File: src/rtl/instr_encoder.sv
// ----------------------------------------------------------------------------
// instr_encoder
// Turns ALUOp-coded requests into 32-bit MIPS-style instruction words and
// writes them one per cycle into consecutive instruction-memory addresses.
//
// Optional build macro: INSTR_ENCODER_PAD_NOP_EN
//   When defined, every beq/j write is followed by three zero (nop) words.
//
// Ports
//   clk        in   sole clock, rising edge
//   reset      in   synchronous active-high reset
//   in_valid   in   request present
//   in_ready   out  request accepted when in_valid && in_ready at an edge
//   op         in   4-bit ALUOp code
//   rs/rt/rd   in   5-bit register fields
//   imm        in   16-bit I-type immediate
//   target     in   26-bit J-type target
//   mem_we     out  one-cycle write strobe
//   mem_addr   out  write word address (ADDR_W)
//   mem_wdata  out  encoded instruction word
//   count      out  words written since reset (ADDR_W+1)
//   full       out  no memory space remains
//   err        out  sticky illegal-op flag
// ----------------------------------------------------------------------------
module instr_encoder #(
    parameter int unsigned ADDR_W    = 8,
    parameter int unsigned BASE_ADDR = 0
) (
    input  logic              clk,
    input  logic              reset,
    input  logic              in_valid,
    output logic              in_ready,
    input  logic [3:0]        op,
    input  logic [4:0]        rs,
    input  logic [4:0]        rt,
    input  logic [4:0]        rd,
    input  logic [15:0]       imm,
    input  logic [25:0]       target,
    output logic              mem_we,
    output logic [ADDR_W-1:0] mem_addr,
    output logic [31:0]       mem_wdata,
    output logic [ADDR_W:0]   count,
    output logic              full,
    output logic              err
);

    localparam int unsigned CW = ADDR_W + 1;

`ifdef INSTR_ENCODER_PAD_NOP_EN
    localparam bit PAD_EN = 1'b1;
`else
    localparam bit PAD_EN = 1'b0;
`endif

    typedef enum logic {S_IDLE = 1'b0, S_PAD = 1'b1} state_t;

    state_t            r_state;
    state_t            w_state_nxt;
    logic [1:0]        r_pad_cnt;
    logic              r_mem_we;
    logic [ADDR_W-1:0] r_mem_addr;
    logic [31:0]       r_mem_wdata;
    logic [CW-1:0]     r_count;
    logic              r_err;

    logic              w_we_nxt;
    logic [ADDR_W-1:0] w_addr_nxt;
    logic [31:0]       w_wdata_nxt;
    logic [CW-1:0]     w_count_nxt;
    logic              w_err_nxt;
    logic [1:0]        w_pad_nxt;

    logic              w_full;
    logic              w_accept;
    logic              w_legal;
    logic              w_is_br;
    logic [ADDR_W-1:0] w_wr_addr;
    logic [31:0]       w_enc;

    // Sum never exceeds 2^ADDR_W because writes stop once it is reached
    assign w_full    = (CW'(BASE_ADDR) + r_count) == (CW'(1) << ADDR_W);
    assign in_ready  = (r_state == S_IDLE) && !w_full;
    assign w_accept  = in_valid && in_ready;
    assign w_legal   = (op <= 4'd12);
    assign w_is_br   = (op == 4'd9) || (op == 4'd10);
    assign w_wr_addr = ADDR_W'(BASE_ADDR) + r_count[ADDR_W-1:0];

    // Instruction word encoder
    always_comb begin
        w_enc = 32'h0000_0000;
        case (op)
            4'd1:  w_enc = {6'b000000, rs, rt, rd, 5'b0, 6'b100000};
            4'd2:  w_enc = {6'b000000, rs, rt, rd, 5'b0, 6'b100010};
            4'd3:  w_enc = {6'b000000, rs, rt, rd, 5'b0, 6'b100100};
            4'd4:  w_enc = {6'b000000, rs, rt, rd, 5'b0, 6'b100101};
            4'd5:  w_enc = {6'b000000, rs, rt, rd, 5'b0, 6'b011000};
            4'd6:  w_enc = {6'b000000, rs, rt, rd, 5'b0, 6'b100110};
            4'd7:  w_enc = {6'b000000, rs, rt, rd, 5'b0, 6'b100111};
            4'd8:  w_enc = {6'b000000, rs, rt, rd, 5'b0, 6'b101010};
            4'd9:  w_enc = {6'b000100, rs, rt, imm};
            4'd10: w_enc = {6'b000010, target};
            4'd11: w_enc = {6'b100011, rs, rt, imm};
            4'd12: w_enc = {6'b101011, rs, rt, imm};
            default: w_enc = 32'h0000_0000;
        endcase
    end

    // State register
    always_ff @(posedge clk) begin
        if (reset) begin
            r_state <= S_IDLE;
        end else begin
            r_state <= w_state_nxt;
        end
    end

    // Next-state logic
    always_comb begin
        w_state_nxt = r_state;
        case (r_state)
            S_IDLE: begin
                if (PAD_EN && w_accept && w_is_br) begin
                    w_state_nxt = S_PAD;
                end
            end
            S_PAD: begin
                // Leave after the last pad word, or immediately once full
                if (w_full || (r_pad_cnt == 2'd1)) begin
                    w_state_nxt = S_IDLE;
                end
            end
            default: w_state_nxt = S_IDLE;
        endcase
    end

    // Output / datapath next values
    always_comb begin
        w_we_nxt    = 1'b0;
        w_addr_nxt  = r_mem_addr;
        w_wdata_nxt = r_mem_wdata;
        w_count_nxt = r_count;
        w_err_nxt   = r_err;
        w_pad_nxt   = r_pad_cnt;
        case (r_state)
            S_IDLE: begin
                if (w_accept) begin
                    if (w_legal) begin
                        w_we_nxt    = 1'b1;
                        w_addr_nxt  = w_wr_addr;
                        w_wdata_nxt = w_enc;
                        w_count_nxt = r_count + CW'(1);
                        if (PAD_EN && w_is_br) begin
                            w_pad_nxt = 2'd3;
                        end
                    end else begin
                        w_err_nxt = 1'b1;
                    end
                end
            end
            S_PAD: begin
                if (!w_full) begin
                    w_we_nxt    = 1'b1;
                    w_addr_nxt  = w_wr_addr;
                    w_wdata_nxt = 32'h0000_0000;
                    w_count_nxt = r_count + CW'(1);
                    w_pad_nxt   = r_pad_cnt - 2'd1;
                end
            end
            default: ;
        endcase
    end

    // Datapath registers
    always_ff @(posedge clk) begin
        if (reset) begin
            r_mem_we    <= 1'b0;
            r_mem_addr  <= ADDR_W'(BASE_ADDR);
            r_mem_wdata <= 32'h0000_0000;
            r_count     <= '0;
            r_err       <= 1'b0;
            r_pad_cnt   <= 2'd0;
        end else begin
            r_mem_we    <= w_we_nxt;
            r_mem_addr  <= w_addr_nxt;
            r_mem_wdata <= w_wdata_nxt;
            r_count     <= w_count_nxt;
            r_err       <= w_err_nxt;
            r_pad_cnt   <= w_pad_nxt;
        end
    end

    assign mem_we    = r_mem_we;
    assign mem_addr  = r_mem_addr;
    assign mem_wdata = r_mem_wdata;
    assign count     = r_count;
    assign full      = w_full;
    assign err       = r_err;

endmodule

File: config.mk
export PLATFORM = ihp-sg13g2
export DESIGN_NAME = instr_encoder
export DESIGN_NICKNAME = d
export VERILOG_FILES = /design/src/rtl/instr_encoder.sv
export SDC_FILE = /design/constraint.sdc
export NUM_CORES = 1
export LEC_CHECK = 0
export ABC_AREA = 1
export BUFFER_PORTS_ARGS = -buffer_cell sg13g2_buf_2
export CAP_MARGIN = 10
export CORE_ASPECT_RATIO = 0.5
export CORE_MARGIN = 20
export CORE_UTILIZATION = 47
export CTS_BUF_LIST = sg13g2_buf_4 sg13g2_buf_8
export DETAILED_ROUTE_END_ITERATION = 8
export HOLD_SLACK_MARGIN = 0.08
export PLACE_DENSITY = 0.76
export SETUP_SLACK_MARGIN = 0.4
export SLEW_MARGIN = 25
export SYNTH_ARGS = -nofsm -noshare
export SYNTH_HDL_FRONTEND = slang
export SYNTH_SLANG_ARGS = --single-unit
File: constraint.sdc
create_clock -name clk -period 2.15 [get_ports clk]
set_input_delay 0.43 -clock clk [delete_from_list [all_inputs] [get_ports clk]]
set_output_delay 0.43 -clock clk [all_outputs]
set_load 0.02 [all_outputs]
======== Word-level counts from Yosys, hierarchy flattened ========
Index checks and enable logic that the tools add are counted.
storage, ports and cells
  register bits after elaboration ......... 54
  output and inout bits ................... 53
  word-level logic and storage cells ...... 56
cells by class
  add/subtract/negate cells ............... 2
  order comparisons ....................... 1
  equal/unequal tests ..................... 17
  mux-type cells .......................... 18
  bitwise gates (word level) .............. 3
  reductions and logical operators ........ 8
operators by type and width
  operator             count
  $pmux 32 s12         1
  $mux 32              3
  $pmux 32 s2          1
  $mux 9               3
  $mux 8               3
  $eq 4x4->1 const B   5
  $pmux 9 s2           1
  $eq 4x3->1 const B   4
  $pmux 8 s2           1
  $add 9x1->9 const B  1
  $eq 9x9->1 const B   1
  $eq 4x2->1 const B   2
  $ne 2x2->1 const B   3
  $reduce_and 3->1     2
  $eq 4x1->1 const B   1
  $le 4x4->1 const B   1
  $mux 1               4
  $not 1->1            3
  $eq 2x1->1 const B   1
  $logic_and 1x1->1    2
  $pmux 1 s2           1
  $reduce_and 2->1     1
  $reduce_or 2->1      1
  $sub 2x1->2 const B  1
  2 further kinds      2

======== Logic depth before layout (Yosys ltp) ========
  depth in word-level cells ............... 6
  depth in mapped cells ................... 12
  mapped depth without buffers ............ 10

======== Worst setup path before layout ========
OpenSTA, ideal clock, no wires.
  kind .................................... input-to-reg
  start point ............................. input op[0]
  end point ............................... register r_count[4] (netlist: count[4])
  arrival ................................. 1150 ps
  data required time ...................... 2023 ps
  path slack .............................. 873 ps
  stages on the path ...................... 11
  cells stage by stage .................... nor2_2 > nor2_2 > nor2b_2 > nor2_2 > nor2_2 > buf_8 > inv_8 > buf_16 > nor2_2 > nor2_1 > nor3_2
between the ends
  longest elaborated chain between the ends .. 3
RTL lines
  item                        line  RTL
  start: declaration          33    input logic [3:0] op,
  $le 4x4->1                  84    assign w_legal = (op <= 4'd12);
  $ne 2x2->1 (no line)        -
  $reduce_and 3->1 (no line)  -
  end signal: assignment      186   r_count <= w_count_nxt;
  end: declaration            63    logic [CW-1:0] r_count;
No other way between the ends.
A chain may end at the register's enable or synchronous reset.

======== Worst setup path in the final report ========
  start point ............................. input op[1]
  end point ............................... register r_mem_addr[5] (netlist: mem_addr[5])
between the ends
  longest elaborated chain between the ends .. 3
RTL lines
  item                        line  RTL
  $le 4x4->1                  84
  $ne 2x2->1 (no line)        -
  $reduce_and 3->1 (no line)  -
  end signal: assignment      177   r_mem_addr <= ADDR_W'(BASE_ADDR);
  end signal: assignment      184   r_mem_addr <= w_addr_nxt;
  end: declaration            61    logic [ADDR_W-1:0] r_mem_addr;
No other way between the ends.

==> metrics.md <==
| Metric | Value |
|---|---|
| Status | `finished, final reports clean` |
| Hold Path Origin | `mem_addr[7]` |
| Critical register-to-register path endpoint | `mem_wdata[27]` |
| Well Taps | `0` |
| Unique masters post-synth | `29` |
| Routed length on Metal2 | `6806 um` |
| Initial antenna violation count | `0` |
| Worst-path fanout max | `8` |
| Detailed Route WL | `around 12000 um` |
| Placement Rows | `19` |
| Clock Latency Late Sink | `roughly 0.17 ns` |
| Worst R2R Setup Slack | `approximately 0.8 ns` |
| CTS Buf Count | `9` |
| Final hold violation count | `0` |
| Syn Area/Cell | `14.15 um2` |
| Routed Antenna Nets | `0` |
| Sum Neg Setup Slack | `0 ns` |
| Clock-pin slew on the worst setup and hold paths | `~0.03 ns` |
| # setup viols final | `0` |
| Core area | `around 11000 um2` |
| Via count | `about 2700` |
| Port bufs | `about 120` |
| Nets | `about 620` |
| Num ports | `~120` |
| GRT Resource Usage Total | `roughly 7.4%` |
| Worst hold path endpoint | `mem_addr[7]` |
| Yosys reg bits | `52` |
| DR WL Metal4 | `around 110 um` |
| Peak supply drop | `between 3000 and 4000 uV` |
| Static Leak | `approximately 270 nW` |
| Setup Skew | `0.003062 ns` |
| Vias in the first global route | `2934` |
| Critical R2R Launch | `count[5]` |
| RSZ-0062 raised after global routing | `no` |
| HP Class | `register to register` |
| DRT Pass-1 Iters | `4` |
| DIE AREA | `22110 um2` |
| N_diodes | `0` |
| Placer Congestion | `between 0.5 and 0.6` |
| Share of layout cells above drive strength 1 | `a little over a quarter` |
| Endpoint type of the worst setup path | `register` |
| HPWL after DPL | `about 10000 um` |
| Worst endpoint required time | `between 2 and 2.5 ns` |
| CP arrival | `1.67 ns` |
| Max-fanout violation count | `0` |
| Worst slew pin tran | `~0.29 ns` |
| Worst setup SP type | `primary input` |
| Chip width | `approximately 190 um` |
| DRT iter0 DRCs | `101` |
| Vias per cell | `between 4 and 5` |
| FMAX | `617.5 MHz` |
| Post-route DRC | `0` |
| Routed wire per std cell | `~21 um` |
| Setup Fix Bufs, Post-CTS | `0` |
| Initial Util | `between 40% and 50%` |
| Largest net degree at the start of global routing | `9` |
| Fin crit period | `between 1.5 and 2 ns` |
| Netlist Area Pre-Place | `between 5000 and 6000 um2` |
| Metal3 wire len | `between 5000 and 6000 um` |
| Max-cap violations | `0` |
| Sequential-to-total area share from yosys stat | `between 40% and 50%` |
| Root Buffer | `buf_8` |
| Period utilization | `75.32%` |
| Design Area, Final | `6897 um2` |
| Post-synth top flop | `dfrbpq_1` |
| Power per Cell Area | `~310 nW/um2` |
| Total grt overflow | `0` |
| Critical setup path kind | `primary input to register` |
| Final-report max-slew violation count | `0` |
| Yosys warnings | `1` |
| Clk buf depth | `2` |
| Area growth, synth to finish | `28.28%` |
| Cells after Synth | `380` |
| Relative slew margins | `between 80% and 90%` |
| H-tree levels | `3` |
| Cell Area, Placed | `around 6700 um2` |
| R2R depth | `8` |
| CTS Sinks | `between 50 and 60` |
| Die H | `between 100 and 150 um` |
| First-pass GRT wire length | `18810 um` |
| CTS tree | `done` |
| Min-Delay Path Depth | `2` |
[cell usage in the layout, fill, tap and decap left out, drive strengths merged, types with 3 or more instances in the layout]
cell type | netlist | layout
nand4 | 3 | 3
nor2 | 46 | 46
buf | 18 | 145
nand2 | 123 | 123
tiehi | 1 | 52
inv | 28 | 32
nor2b | 13 | 13
o21ai | 16 | 16
nor3 | 11 | 11
a21oi | 28 | 28
a22oi | 3 | 3
dfrbpq | 52 | 52
nand3 | 33 | 33
[worst max path at each step]
stage                    to   from  cells past startpoint  slack [ns]
5_1_grt         mem_addr[5]  op[1]                     11        0.41
2_1_floorplan      count[4]  op[0]                     11        0.87
4_1_cts        mem_wdata[8]  op[1]                     12        0.48
6_report        mem_addr[5]  op[1]                     11        0.53
3_5_place_dp   mem_wdata[8]  op[1]                     12        0.29
3_3_place_gp    mem_addr[5]  op[1]                     11        0.39
[state kept, by name (all words and copies together), names as in the netlist]
signal / count
count: 9
err: 1
mem_addr: 8
mem_wdata: 30
mem_we: 1
r_pad_cnt: 2
r_state: 1
[synth_stat cells (all sizes together) (3+ instances only)]
cell	number	area share, %
o21ai	16	2.7
nand4	3	0.61
buf	18	5.3
nand2	123	17
nor3	11	2.7
nor2b	13	2.5
a22oi	3	0.61
a21oi	28	4.7
inv	28	3.2
nand3	33	5.6
nor2	46	6.9
dfrbpq	52	47
[what timing repair did]
item,CTS,global route
hold endpoints to repair,0,0
hold buffers,0,0
gates resized for setup,0,2
endpoints found under the setup margin,0,6
[metal layers]
metal	global-route usage (%)	share of wire, %
Metal5	0	0
Metal4	0	0.90
Metal3	11.69	43
Metal2	18.52	56
[metrics by stage]
stage | std cells | utilization, % | worst slack, ns | hold slack (ns) | power (mW)
global placement | 549 | 61.52 | 0.3857 | 0.2777 | 1.618
global route | 562 | 63.71 | 0.4130 | 0.3097 | 2.242
floorplan | 431 | - | 0.8731 | 0.2947 | 1.535
detailed placement | 549 | 61.52 | 0.2880 | 0.2839 | 1.621
CTS | 562 | 63.68 | 0.4795 | 0.2934 | 2.177
finish | 562 | 63.71 | 0.5306 | 0.2859 | 2.161
[area by class of cell]
cell class,instances,area [um2]
fill,638,3928
sequential,52,2547
multi-input combinational,280,2357
timing repair buffer,136,1201
tie,53,384.7
clock buffer,9,212.3
inverter,28,172.4
clock inverter,4,21.77
[kinds of logic after synthesis]
logic type | share of synthesized area (%)
AND/OR/NAND/NOR | 35.57
flip-flops | 47.39
AO/OA/AOI/OAI | 8.267
buffers and inverters | 8.505
other | 0.2700
[worst max-delay path, stage by stage]
cell     delay (ns)
buf_2          0.08
nor2_2         0.13
nor2_2         0.07
nor2b_2        0.12
nor2_2         0.05
nor2_2         0.18
buf_2          0.18
buf_1          0.13
buf_1          0.15
o21ai_1        0.08
a21oi_1        0.06
[report_power, final]
part	total, mW	internal [mW]	switching [mW]
logic	0.232	0.0923	0.140
registers	1.37	1.36	0.0142
clock network	0.555	0.314	0.240
No activity file was read; power rests on OpenSTA's default activity.
